**src/rtl/booth_div_32.sv**
```systemverilog
// rtl/booth_div_32.sv - sequential signed restoring divider, one quotient bit per clock
// Optional DIV_UNSIGNED_SEL_EN adds an is_signed input selecting unsigned operation.
module booth_div_32 #(
  parameter int WIDTH = 32
) (
  input  logic             clk,
  input  logic             rst,
  input  logic             start,
  input  logic [WIDTH-1:0] dividend,
  input  logic [WIDTH-1:0] divisor,
`ifdef DIV_UNSIGNED_SEL_EN
  input  logic             is_signed,
`endif
  output logic             busy,
  output logic             done,
  output logic [WIDTH-1:0] quotient,
  output logic [WIDTH-1:0] remainder,
  output logic             div_by_zero
);

  localparam int CW = $clog2(WIDTH) + 1;

  typedef enum logic [2:0] {
    S_IDLE,
    S_CAPTURE,
    S_RUN,
    S_FIX,
    S_DONE
  } state_t;

  state_t           state;
  logic [WIDTH-1:0] dvd_r;
  logic [WIDTH-1:0] dvs_r;
  logic [WIDTH-1:0] q_r;
  logic [WIDTH-1:0] m_r;
  logic [WIDTH:0]   p_r;
  logic [CW-1:0]    cnt;
  logic             sq;
  logic             sr;
  logic             sgn_r;

`ifndef DIV_UNSIGNED_SEL_EN
  assign sgn_r = 1'b1;
`endif

  // Magnitudes in WIDTH+1 bits so that |-2^(WIDTH-1)| is representable.
  logic             dvd_neg;
  logic             dvs_neg;
  logic [WIDTH:0]   dvd_x;
  logic [WIDTH:0]   dvs_x;
  logic [WIDTH:0]   dvd_mag;
  logic [WIDTH:0]   dvs_mag;
  logic [WIDTH:0]   shifted;
  logic [WIDTH+1:0] diff;

  always_comb begin
    dvd_neg = sgn_r & dvd_r[WIDTH-1];
    dvs_neg = sgn_r & dvs_r[WIDTH-1];
    dvd_x   = {dvd_neg, dvd_r};
    dvs_x   = {dvs_neg, dvs_r};
    dvd_mag = dvd_neg ? -dvd_x : dvd_x;
    dvs_mag = dvs_neg ? -dvs_x : dvs_x;
    shifted = {p_r[WIDTH-1:0], q_r[WIDTH-1]};
    diff    = {1'b0, shifted} - {2'b00, m_r};
  end

  always_ff @(posedge clk) begin
    if (rst) begin
      state       <= S_IDLE;
      busy        <= 1'b0;
      done        <= 1'b0;
      quotient    <= '0;
      remainder   <= '0;
      div_by_zero <= 1'b0;
      dvd_r       <= '0;
      dvs_r       <= '0;
      q_r         <= '0;
      m_r         <= '0;
      p_r         <= '0;
      cnt         <= '0;
      sq          <= 1'b0;
      sr          <= 1'b0;
`ifdef DIV_UNSIGNED_SEL_EN
      sgn_r       <= 1'b1;
`endif
    end else begin
      case (state)
        S_IDLE: begin
          // done can still be high here after a divide-by-zero; that start is ignored.
          done <= 1'b0;
          if (done) begin
            busy <= 1'b0;
          end else if (start) begin
            dvd_r <= dividend;
            dvs_r <= divisor;
            busy  <= 1'b1;
`ifdef DIV_UNSIGNED_SEL_EN
            sgn_r <= is_signed;
`endif
            state <= (divisor == '0) ? S_DONE : S_CAPTURE;
          end
        end
        S_CAPTURE: begin
          q_r   <= dvd_mag[WIDTH-1:0];
          m_r   <= dvs_mag[WIDTH-1:0];
          p_r   <= '0;
          cnt   <= CW'(WIDTH);
          sq    <= dvd_neg ^ dvs_neg;
          sr    <= dvd_neg;
          state <= S_RUN;
        end
        S_RUN: begin
          if (!diff[WIDTH+1]) begin
            p_r <= diff[WIDTH:0];
            q_r <= {q_r[WIDTH-2:0], 1'b1};
          end else begin
            p_r <= shifted;
            q_r <= {q_r[WIDTH-2:0], 1'b0};
          end
          cnt <= cnt - CW'(1);
          if (cnt == CW'(1)) begin
            state <= S_FIX;
          end
        end
        S_FIX: begin
          quotient    <= sq ? -q_r : q_r;
          remainder   <= sr ? -p_r[WIDTH-1:0] : p_r[WIDTH-1:0];
          div_by_zero <= 1'b0;
          done        <= 1'b1;
          state       <= S_DONE;
        end
        S_DONE: begin
          // Entered with done low only on the divide-by-zero shortcut.
          if (!done) begin
            quotient    <= '1;
            remainder   <= dvd_r;
            div_by_zero <= 1'b1;
            done        <= 1'b1;
          end else begin
            done <= 1'b0;
            busy <= 1'b0;
          end
          state <= S_IDLE;
        end
        default: begin
          state <= S_IDLE;
        end
      endcase
    end
  end

endmodule

```
**config.mk**
```make
export PLATFORM = asap7
export DESIGN_NAME = booth_div_32
export DESIGN_NICKNAME = d
export VERILOG_FILES = /design/src/rtl/booth_div_32.sv
export SDC_FILE = /design/constraint.sdc
export NUM_CORES = 1
export LEC_CHECK = 0
export BUFFER_PORTS_ARGS = -buffer_cell BUFx4_ASAP7_75t_R
export CAP_MARGIN = 20
export CORE_MARGIN = 1
export CORE_UTILIZATION = 40
export CORNER = TC
export CTS_BUF_LIST = BUFx8_ASAP7_75t_R
export CTS_CLUSTER_DIAMETER = 10
export CTS_CLUSTER_SIZE = 14
export DETAILED_ROUTE_END_ITERATION = 8
export PLACE_DENSITY = 0.62
export SYNTH_ARGS = -nofsm -noshare
export SYNTH_HDL_FRONTEND = slang
export SYNTH_SLANG_ARGS = --single-unit
export TNS_END_PERCENT = 1
```
**constraint.sdc**
```tcl
# times in ps, capacitances in fF
create_clock -name clk -period 625 [get_ports clk]
set_input_delay 31.25 -clock clk [delete_from_list [all_inputs] [get_ports clk]]
set_output_delay 31.25 -clock clk [all_outputs]
set_load 1 [all_outputs]
```
Word-level counts from Yosys, hierarchy flattened
Cells that the tools add are included.
Cells by class
  mux-type cells: 26
  divide/modulo/power cells: 0
  order comparisons: 0
  shifts and indexed selects: 0
  bitwise gates (word level): 2
  equal/unequal tests: 11
  multipliers: 0
  reduce and logical (&&, ||, !) cells: 10
  $add $sub $neg: 6
Operators by type and width (count)
  one-hot mux 32 bit (2 select lines): 4
  2-to-1 mux 32 bit: 7
  negation 32 bit: 4
  subtractor 33 x 32 -> 34 bit: 1
  zero test 32 bit: 1
  2-to-1 mux 3 bit: 4
  one-hot mux 3 bit (4 select lines): 1
  one-hot mux 6 bit (2 select lines): 1
  != test 2 bit (second input constant): 5
  AND reduction 3 bit: 3
  == test 3 x 2 -> 1 bit (second input constant): 2
  == test 6 x 1 -> 1 bit (second input constant): 1
  2-to-1 mux 1 bit: 6
  nonzero test 2 bit: 3
  subtractor 6 x 1 -> 6 bit (second input constant): 1
  one-hot mux 1 bit (2 select lines): 2
  == test 3 x 1 -> 1 bit (second input constant): 1
  == test 3 bit (second input constant): 1
  zero test 3 bit: 1
  != test 3 bit (second input constant): 1
  one-hot mux 1 bit (3 select lines): 1
  nonzero test 3 bit: 1
  AND reduction 2 bit: 1
  inverter 1 bit: 1
  bitwise XOR 1 bit: 1
Word-level totals
  RAM bits: 0
  memories: 0
  register bits: 238
  logic and storage cells: 69
  output and inout port bits: 67
  bits in read-only memories: 0
  latch bits: 0

Logic depth before layout (Yosys ltp)
Gate-level depths: netlist of the first run.
  word-level depth: 5
  gate-level depth with buffers: 13
  gate-level depth less buffers: 13

Least setup slack after synthesis of the first run
OpenSTA, ideal clock, no wires.
  kind: reg-to-reg
  start point: register dvs_r[1]
  end point: register m_r[29]
  required time: 604.9 ps
  setup slack: 193.7 ps
  period minus slack after synthesis: 431.3 ps
  library setup time: 20.1 ps
  stages on the path, launching flop included: 11
  arrival: 411.1 ps
  cell sequence: DFFHQNx1 -> AND5x2 -> AND3x1 -> AND3x1 -> AND5x2 -> AND3x1 -> AND3x2 -> AND2x2 -> AO21x1 -> XOR2x1 -> OA211x2
On the way
  word-level cells in the longest chain between the ends: 2
RTL lines
  start: declaration: RTL line 33  | logic [WIDTH-1:0] dvs_r;
  start signal: assignment: RTL line 95  | dvs_r <= divisor;
  negation 32 bit: RTL line 62  | dvs_mag = dvs_neg ? -dvs_x : dvs_x;
  2-to-1 mux 32 bit: RTL line 62
  end signal: assignment: RTL line 105  | m_r <= dvs_mag[WIDTH-1:0];
  end: declaration: RTL line 35  | logic [WIDTH-1:0] m_r;
Every way passes these cells.
A chain may end at the register's enable or synchronous reset.

Final worst setup path of the first run
  start point: register p_r[1]
  end point: register p_r[3]
On the way
  word-level cells in the longest chain between the ends: 3
RTL lines
  start: declaration: RTL line 36  | logic [WIDTH:0] p_r;
  start signal: assignment: RTL line 114  | p_r <= diff[WIDTH:0];
  start signal: assignment: RTL line 117  | p_r <= shifted;
  subtractor 33 x 32 -> 34 bit: RTL line 64  | diff = {1'b0, shifted} - {2'b00, m_r};
  2-to-1 mux 32 bit: RTL line 113  | if (!diff[WIDTH+1]) begin
  one-hot mux 32 bit (2 select lines): RTL line 87  | case (state)
Every way passes these cells.

==> results.txt, run 1 <==
Status = complete, no violations
Top FF cell, synth = DFFHQNx1
Sw Ratio = 39.1%
Gate Count Post-Synth = 1726
IO Pins = 134
# diodes = 0
Antenna-violating nets left = 0
Worst r2r src = p_r[1]
Initial core utilization = 40.4%
Hold_sp = dividend[3]
Unrepaired setup endpoints after global routing = no
Chip Height = 25.7 µm
Placed cells = 1926
Placement Rows = 87
M4 wire len = 356 µm
CORE AREA = 554 µm²
Crit share post-route = 81.5%
Hold path depth = 3
Worst path cell trace = INVx1, NAND2x1, AOI211x1, AO21x1, AO211x2, AOI211x1, OAI21x1, BUFx6f, AND2x2, XNOR2x2, AO32x1
Worst Tran Pin Value = 240 ps
Max Fclk = 1960 MHz
Crit-path slowest cell = OAI21x1
DP HPWL = 3800 µm
M2 WL = 2180 µm
Register area = 69.4 µm²
Share of layout cells above drive strength 1 = 42.8%
WHS = 5.70 ps
Pre-CTS setup slack = 123 ps
CTS root buffer = BUFx8
Max Slew Vio Count = 0
Warnings from Yosys = 1
Fin crit period = 509 ps
Min-Delay Path Class = primary input to register
Total Nets Final = 1972
Filler Cells Inserted = 2697
Logic pwr share = 55.8%
Worst EP arrival = 586 ps
Area of the multi-input gates = 138 µm²
DR WL/cell = 2.52 µm
TritonCTS clock tree = built
Ys async rst share = 0%
Clock buffer depth = 3
CP Data Required Time = 702 ps
Tot Pwr = 0.00253 W
First drt pass iteration count = 4
Max-Cap Viols = 0
Post-Route WL = 5250 µm
Number of port buffers = 133
Vias in the first global route = 14700
Kind of critical path = register to register
Avg Synthesized Cell Area = 0.130 µm²
Pleak = 242 nW
Total GRT Usage = 9.21%
Clk sinks = 238
Largest net degree at the start of global routing = 100
Die ar. = 659 µm²
Vias per cell = 8.01
Post-Synthesis Cell Area = 224 µm²
CP endpoint kind = register
Sequential share of power = 32.2%
Seq/Total Area, Yosys = 31.0%
R2R setup slack = 116 ps
Clk pin slew, worst setup/hold paths = 20 ps
Crit-path max cell delay = 89 ps
Clk Latency, worst-skew pair = 84 ps
Reg2reg path depth = 11
Setup violations, final = 0
Via count = 16700
Routed wl M3 = 2600 µm
Syn Nets = 1794
FF+latch count, synth = 238
DR iter-0 viols = 386
CTS H-tree lvls = 1
Worst setup margin = 116 ps
Peak VDD IR = 3570 µV
Total CTS buffers = 23
Final hold violations = 0
Grt ovf = 0
Final std cells w/o fill = 2083
Die X = 25.7 µm
Startpoint Class = register
Sw power = 0.000989 W
First-pass GRT wire length = 7990 µm
Layout area overhead = 11.5%
Clk_skew = 6.49 ps
Max transition margin = 25.0%
Int Pwr = 0.00154 W
Worst setup startpoint = p_r[1]
Most used cell, CP = AOI211x1
Clk network pwr share = 12.0%
Netlist cell types = 44
Setup TNS = 0 ps
Remaining DRCs = 0
PwrDens = 10100 nW/µm²
Critical Path Fanout Max = 18
Routability Congestion = 0.577
==> final timing paths <==
path / end
setup / recovery: p_r[3]
hold reg to reg: remainder[9]
hold / removal: dvd_r[3]
setup reg to reg: p_r[3]
==> cells in the mapped netlist, types with 29 or more instances <==
cell | number | share of area [%]
INVx1 | 160 | 3.1
XOR2x2 | 46 | 3.3
OA211x2 | 152 | 7.9
OAI22x1 | 29 | 1.9
AND3x1 | 70 | 2.7
NAND2x1 | 120 | 4.7
AO32x1 | 36 | 1.9
OR3x1 | 49 | 1.9
AND4x1 | 30 | 1.4
BUFx2 | 107 | 3.5
NOR2x1 | 36 | 1.4
XNOR2x2 | 119 | 8.5
AO21x1 | 172 | 6.7
AO221x1 | 34 | 2.2
DFFHQNx1 | 238 | 31
AND2x2 | 101 | 3.9
==> layout by cell type (no fill, tap or decap), types with 46 or more instances in the layout <==
master / n
DFFHQNx1: 238
BUFx2: 127
XNOR2x2: 119
XOR2x2: 46
OA211x2: 152
INVx1: 159
OR3x1: 49
AND2x2: 101
AO21x1: 172
AND3x1: 70
NAND2x1: 120
BUFx4: 133
==> metrics by stage <==
step | utilization (%) | instance area [µm²]
6_report | 45.1 | 250
4_1_cts | 44.9 | 249
3_5_place_dp | 42.4 | 235
3_3_place_gp | 42.4 | 235
2_1_floorplan | - | 224
5_1_grt | 45.1 | 250
==> cell type report <==
type	instances	share of cell area, %
multi-input combinational	1201	55.1
sequential	238	27.8
timing repair buffer	280	9.93
inverter	160	2.81
tap	174	2.03
clock buffer	25	1.75
clock inverter	5	0.560
==> critical path, delay by kind of cell, from the launching register on <==
| kind | cells | cell delay [ps] |
|---|---|---|
| flip-flops | 1 | 75 |
| buffers and inverters | 2 | 89 |
| AND/OR/NAND/NOR | 2 | 39 |
| XOR/XNOR | 1 | 33 |
| AO/OA/AOI/OAI | 6 | 259 |
==> layer usage <==
metal / global-route usage [%] / vias to the layer above / part of all wire [%]
M2: 22.5 / 9315 / 41
M5: 1.47 / 0 / 2.2
M7: 0 / - / 0
M6: 0 / 0 / 0
M3: 18.9 / 797 / 49
M4: 1.70 / 112 / 6.8
M1: - / 6457 / -
==> sequential cells by signal, summed over array words and instances (netlist names), 3 cells and up <==
register / flops
dvd_r: 32
dvs_r: 32
m_r: 32
p_r: 32
q_r: 32
quotient: 32
remainder: 32
cnt: 6
state: 3
==> logic make-up after synthesis <==
logic type	Yosys count	share of synthesized area, %
AO/OA/AOI/OAI	541	28.1
flip-flops	238	31.0
XOR/XNOR	169	12.1
adder cells (fa/ha/maj)	12	0.735
AND/OR/NAND/NOR	479	20.5
buffers and inverters	287	7.57
==> power groups by stage <==
stage          Sequential, W  Clock (W)  Combinational [W]
2_1_floorplan       0.000772          0            0.00128
3_3_place_gp        0.000832          0            0.00139
3_5_place_dp        0.000832          0            0.00140
4_1_cts             0.000815   0.000309            0.00141
5_1_grt             0.000825   0.000322            0.00148
6_report            0.000815   0.000304            0.00141
==> repair_timing <==
| item | CTS | global route |
|---|---|---|
| resized for setup | 0 | 0 |
| setup endpoints to repair | 0 | 0 |
| setup buffers | 0 | 0 |
| hold endpoints to repair | 78 | 10 |
| hold buffers | 117 | 10 |
No activity file was read; power rests on OpenSTA's default activity.
==> run 2: changes to the inputs <==
--- a/config.mk
+++ b/config.mk
@@ -5,6 +5,7 @@
 export SDC_FILE = /design/constraint.sdc
 export NUM_CORES = 1
 export LEC_CHECK = 0
+export ABC_AREA = 1
 export BUFFER_PORTS_ARGS = -buffer_cell BUFx4_ASAP7_75t_R
 export CAP_MARGIN = 20
 export CORE_MARGIN = 1
==> constraint.sdc (replaced) <==
# times in ps, capacitances in fF
create_clock -name clk -period 530 [get_ports clk]
set_input_delay 26.5 -clock clk [delete_from_list [all_inputs] [get_ports clk]]
set_output_delay 26.5 -clock clk [all_outputs]
set_load 1 [all_outputs]
==> run 2 against run 1 <==
Sequential power rose by 19%. Clock power is 9.9% higher. Flip-flop and latch count unchanged. Register-to-register slack got worse by 11 ps. Utilization shrank 0.35 points. Global-route usage rose by 0.91 points. Via count rose by 14%. Routed wire length up 20%. Setup slack worse by 11 ps. Power up 75%. Die area rose by 12%. First-iteration DRC count shrank 19%.
==> results.txt, run 2 <==
Routability Congestion = 0.609 (+5.5%)
Status = complete, no violations
First-pass GRT wire length = 9590 µm (+20%)
Kind of critical path = register to register
PostCTS Resize Cnt = 0 (unchanged)
FF+latch count, synth = 238 (unchanged)
Pleak = 270 nW (+12%)
Initial core utilization = 40.6% (+0.20 points)
Netlist cell types = 45 (+2.3%)
Fin crit period = 425 ps (-84.4 ps)
Max Fclk = 2350 MHz (+20%)
Syn Nets = 2200 (+23%)
Pre-CTS setup slack = 136 ps (+13.1 ps)
DP HPWL = 4870 µm (+28%)
Total GRT Usage = 10.1% (+0.91 points)
IO Pins = 134 (unchanged)
Clk pin slew, worst setup/hold paths = 20 ps (about the same)
Final hold violations = 0 (unchanged)
CTS H-tree lvls = 1 (unchanged)
CORE AREA = 624 µm² (+13%)
Worst r2r src = p_r[0]
First drt pass iteration count = 4 (unchanged)
Unrepaired setup endpoints after global routing = no
Clock buffer depth = 3 (unchanged)
Via count = 19000 (+14%)
Vias in the first global route = 17300 (+17%)
PwrDens = 15900 nW/µm² (+57%)
Commonest cells in the netlist = 298 x INVx1, 252 x OA21x2, 246 x AOI21x1
WHS = 2.02 ps (-3.67 ps)
M2 WL = 2680 µm (+23%)
Die ar. = 738 µm² (+12%)
CTS root buffer = BUFx8
Synth area leader = DFFHQNx1
CP endpoint kind = register
TritonCTS clock tree = built
Seq/Total Area, Yosys = 27.4% (-3.6 points)
Adder-cell share of the synthesized area = 0.184% (-0.55 points)
Worst Tran Pin Value = 262 ps (+22.1 ps)
Most common cell after layout, fill and taps aside = INVx1
Remaining DRCs = 0 (unchanged)
Die X = 27.2 µm (+5.8%)
Setup violations, final = 0 (unchanged)
M4 wire len = 538 µm (+51%)
Post-Synthesis Cell Area = 253 µm² (+13%)
Ys async rst share = 0% (unchanged)
Chip Height = 27.2 µm (+5.8%)
Layout area overhead = 10.1%
Top layer in use = M5
Startpoint Class = register
DR WL/cell = 2.46 µm (-2.2%)
Top FF cell, synth = DFFHQNx1
Hold_sp = rst
Yosys top cell area share = 27.4% (-3.6 points)
Grt ovf = 0 (unchanged)
Largest net degree at the start of global routing = 72 (-28%)
Peak VDD IR = 11800 µV (+230%)
Compound-Gate Fraction of Synth Area = 35.8% (+7.7 points)
Clk_skew = 7.24 ps (+0.751 ps)
Worst EP arrival = 490 ps (-96 ps)
Vias per cell = 7.45 (-7.0%)
DR iter-0 viols = 313 (-19%)
Gate Count Post-Synth = 2132 (+24%)
Worst setup startpoint = p_r[0]
# diodes = 0 (unchanged)
Total CTS buffers = 21 (-8.7%)
Share of layout cells above drive strength 1 = 34.7% (-8.1 points)
Clk Latency, worst-skew pair = 86 ps (+2 ps)
Max transition margin = 18.1% (-6.9 points)
Setup TNS = 0 ps (unchanged)
Placement Rows = 92 (+5.7%)
Tot Pwr = 0.00443 W (+75%)
Max Slew Vio Count = 0 (unchanged)
Simple-gate share of the synthesized area = 20.6% (+0.078 points)
Filler Cells Inserted = 3215 (+19%)
Largest family of logic cells by synthesized area = compound AO/OA/AOI/OAI gates
Min-Delay Path Class = primary input to register
Largest cells by area after synthesis = DFFHQNx1 27%, AOI21x1 11%, OA21x2 10%, OAI21x1 6.3%, NAND2x1 6.2%
Warnings from Yosys = 1 (unchanged)
XOR/XNOR Fraction of Synth Area = 6.10% (-6.0 points)
Critical Path Fanout Max = 53 (+35)
Antenna-violating nets left = 0 (unchanged)
Top-count cell post-synth = INVx1
CP Data Required Time = 595 ps (-107 ps)
Post-Route WL = 6300 µm (+20%)
Routed wl M3 = 2940 µm (+13%)
Most frequent cells in the layout = 296 x INVx1, 252 x OA21x2, 246 x AOI21x1, 238 x DFFHQNx1, 179 x NAND2x1
Total Nets Final = 2389 (+21%)
Avg Synthesized Cell Area = 0.119 µm² (-8.5%)
Worst setup margin = 105 ps (-10.6 ps)
Number of port buffers = 133 (unchanged)
Crit share post-route = 80.2% (-1.3 points)
Clk sinks = 238 (unchanged)
Max-Cap Viols = 0 (unchanged)
## run 2: cell families after synthesis
group | Yosys count
xor gates and xnor gates | 96
buffers and inverters | 437
and+or+nand+nor | 533
DFF | 238
AOI/OAI and AO/OA | 825
adders and majority gates | 3
## run 2: path summary, 6_finish.rpt
check	slack, ps	cells past startpoint	endpoint
setup / recovery	105	12	p_r[2]
setup reg to reg	105	12	p_r[2]
hold / removal	2	2	quotient[4]
hold reg to reg	60	1	quotient[4]
## run 2: timing repair
action,in CTS,in global routing
endpoints found under the hold margin,67,0
setup buffers,0,0
hold buffers,129,0
## run 2: power by group
part / total (W) / internal, W / switching, W
Combinational: 0.00313 / 0.00126 / 0.00187
Clock: 0.000334 / 0.000151 / 0.000183
Sequential: 0.000972 / 0.000797 / 0.000175
Total: 0.00443 / 0.00220 / 0.00223
## run 2: layout make-up
cell class              instances  area, µm²  area share (%)
well taps                     231       6.74            2.41
clock inverters                 4      0.277          0.0993
flip-flops and latches        238       69.4            24.9
repair buffers                290       25.7            9.20
clock buffers                  23       4.02            1.44
multi-input cells            1457        159            56.9
inverters                     313       14.0            5.03
## run 2: critical path, stage by stage (launching register included)
cell and delay [ps]:
DFFHQNx1 86, INVx4 24, NAND2x1 13, NAND2x1 16, AOI21x1 19, OAI21x1 27, AOI21x1 25, OAI21x1 26
AOI21x1 15, BUFx6f 34, AOI21x1 35, OAI21x1 18, AOI21x1 16
## run 2: per-layer routing
metal,GRT usage (%),vias up
M1,-,7409
M2,25.5,10600
M3,19.7,893
M4,2.31,128
M5,1.70,0
M6,0,0
M7,0,-
## run 2: stage by stage
step                area (µm²)  std cells  util (%)
floorplan                  253       2132         -
global placement           265       2400      42.5
detailed placement         265       2400      42.5
CTS                        279       2556      44.7
global route               279       2556      44.7
finish                     279       2556      44.7
==> run 3: changes to the inputs <==
==> constraint.sdc (replaced) <==
# times in ps, capacitances in fF
create_clock -name clk -period 430 [get_ports clk]
set_input_delay 21.5 -clock clk [delete_from_list [all_inputs] [get_ports clk]]
set_output_delay 21.5 -clock clk [all_outputs]
set_load 1 [all_outputs]
==> run 3 against run 2 <==
Sequential share of layout area decreased by 0.59 points. Sequential power is 22% higher. Setup slack lost 68 ps. Utilization is 1.1 points higher. Combinational power increased by 30%. Routed wire length grew 0.17%. Largest power group unchanged.
==> results.txt, run 3 (synthesized netlist as in run 2, its figures left out) <==
Status = complete, no violations
Final std cells w/o fill = 2632 (+3.0%)
Critical Path Fanout Max = 36 (-32%)
Grt ovf = 0 (unchanged)
Fin crit period = 393 ps (-31.6 ps)
Setup TNS = 0 ps (unchanged)
Clk pin slew, worst setup/hold paths = 18 ps (about the same)
Int Pwr = 0.00285 W (+29%)
Min-Delay Path Class = primary input to register
# diodes = 0 (unchanged)
Final instance area = 286 µm² (+2.4%)
Peak VDD IR = 8830 µV (-25%)
Startpoint Class = register
Area post-placement = 267 µm² (+0.79%)
Clk_skew = 8.81 ps (+1.57 ps)
Logic pwr share = 71.7% (+1.2 points)
Number of port buffers = 133 (unchanged)
Post-CTS Setup Inserts = 0 (unchanged)
Worst EP arrival = 461 ps (-29 ps)
Clock buffer depth = 3 (unchanged)
Filler Cells Inserted = 3242 (+0.84%)
Clk network pwr share = 7.4% (about the same)
Placed cells = 2416 (+0.67%)
First-pass GRT wire length = 9650 µm (+0.63%)
Remaining DRCs = 0 (unchanged)
Unrepaired setup endpoints after global routing = no
Total Nets Final = 2465 (+3.2%)
Crit share post-route = 91.5% (+11 points)
WHS = 6.39 ps (+4.37 ps)
Kind of critical path = register to register
Sequential share of power = 20.9% (-1.0 points)
CTS H-tree lvls = 1 (unchanged)
Final hold violations = 0 (unchanged)
Max Slew Vio Count = 0 (unchanged)
Worst Tran Pin Value = 215 ps (-47.6 ps)
PwrDens = 19900 nW/µm² (+25%)
First drt pass iteration count = 4 (unchanged)
Setup crit end = p_r[2]
Tot Pwr = 0.00568 W (+28%)
Antenna-violating nets left = 0 (unchanged)
Reg2reg path depth = 13 (+1)
Max-Cap Viols = 0 (unchanged)
Via count = 19200 (+0.91%)
Chip Height = 27.2 µm (unchanged)
Sw Ratio = 49.8% (-0.44 points)
CTS root buffer = BUFx8
R2R setup slack = 37 ps (-68 ps)
Clk sinks = 238 (unchanged)
Most common cell after layout, fill and taps aside = INVx1
Clk Latency, worst-skew pair = 87 ps (about the same)
Placement Rows = 92 (unchanged)
Layout area overhead = 12.7%
Sw power = 0.00283 W (+27%)
Setup violations, final = 0 (unchanged)
Vias in the first global route = 17800 (+2.9%)
Total CTS buffers = 22 (+4.8%)
Worst r2r src = p_r[22]
DR iter-0 viols = 241 (-23%)
Die X = 27.2 µm (unchanged)
IO Pins = 134 (unchanged)
DP HPWL = 4860 µm (-0.23%)
Max Fclk = 2540 MHz (+8.0%)
Max transition margin = 32.9% (+15 points)
DR WL/cell = 2.40 µm (-2.7%)
PostCTS Resize Cnt = 0 (unchanged)
Worst R2R End = p_r[2]
Post-Route WL = 6310 µm (+0.17%)
Initial core utilization = 40.6% (unchanged)
Total GRT Usage = 10.2% (+0.055 points)
Largest net degree at the start of global routing = 58 (-19%)
TritonCTS clock tree = built
Hold Buf Count CTS = 186 (+44%)
Most frequent cells in the layout = 295 x INVx1, 252 x OA21x2, 246 x AOI21x1, 238 x DFFHQNx1, 188 x BUFx2
Die ar. = 738 µm² (unchanged)
Vias per cell = 7.30 (-2.0%)
Share of layout cells above drive strength 1 = 36.8% (+2.1 points)
CORE AREA = 624 µm² (unchanged)
Worst setup startpoint = p_r[22]
CP endpoint kind = register
CP Data Required Time = 498 ps (-97 ps)
Routability Congestion = 0.591 (-2.9%)
Pleak = 281 nW (+4.0%)
[run 3: layout make-up]
cell class	count	area (µm²)	share of cell area (%)
timing repair buffer	365	32.1	11.2
clock buffer	22	3.85	1.35
tap	231	6.74	2.36
multi-input combinational	1457	159	55.6
inverter	313	14.0	4.91
sequential	238	69.4	24.3
clock inverter	6	0.816	0.286
[run 3: power by group through the flow]
stage	logic [W]	clock network [W]	registers, W
after global routing	0.00425	0.000446	0.00120
after CTS	0.00407	0.000426	0.00119
final	0.00407	0.000422	0.00119
after detailed placement	0.00399	0	0.00122
after global placement	0.00397	0	0.00122
after floorplan	0.00363	0	0.00116
[run 3: through the flow]
| step | utilization [%] | worst slack (ps) |
|---|---|---|
| after global routing | 45.8 | 17.6 |
| final | 45.8 | 36.7 |
| after detailed placement | 42.9 | 41.0 |
| after CTS | 45.8 | 38.0 |
| after global placement | 42.9 | 44.7 |
| after floorplan | - | 87.5 |
[run 3: critical path, stage by stage, from the launching register on]
cell      delay, ps
DFFHQNx1         75
INVx2            26
NAND2x1          23
NAND2x2          17
NOR2x2           19
NAND2x1          18
INVx2            12
AND2x4           21
AND2x2           23
AOI21x1          32
BUFx24           47
AOI21x1          21
OAI21x1          18
AOI21x1          14
[run 3: worst min path at each step]
stage	from	end	slack, ps	cells after the start
CTS	divisor[30]	dvs_r[30]	0.3	4
detailed placement	dividend[31]	dvd_r[31]	57	2
global route	start	state[0]	2	5
floorplan	dividend[0]	dvd_r[0]	32	1
finish	start	state[2]	6	5
global placement	dividend[24]	dvd_r[24]	57	2
[run 3: routing by layer]
layer  up-vias  share of wire (%)  track usage, %  routed length, µm
M7           -                  0               0                  0
M6           0                  0               0                  0
M5           0                2.0            1.54                126
M4         114                8.7            2.19                552
M3         895                 47            20.3               2980
M2       10600                 42            25.4               2650
M1        7559                  -               -                  -
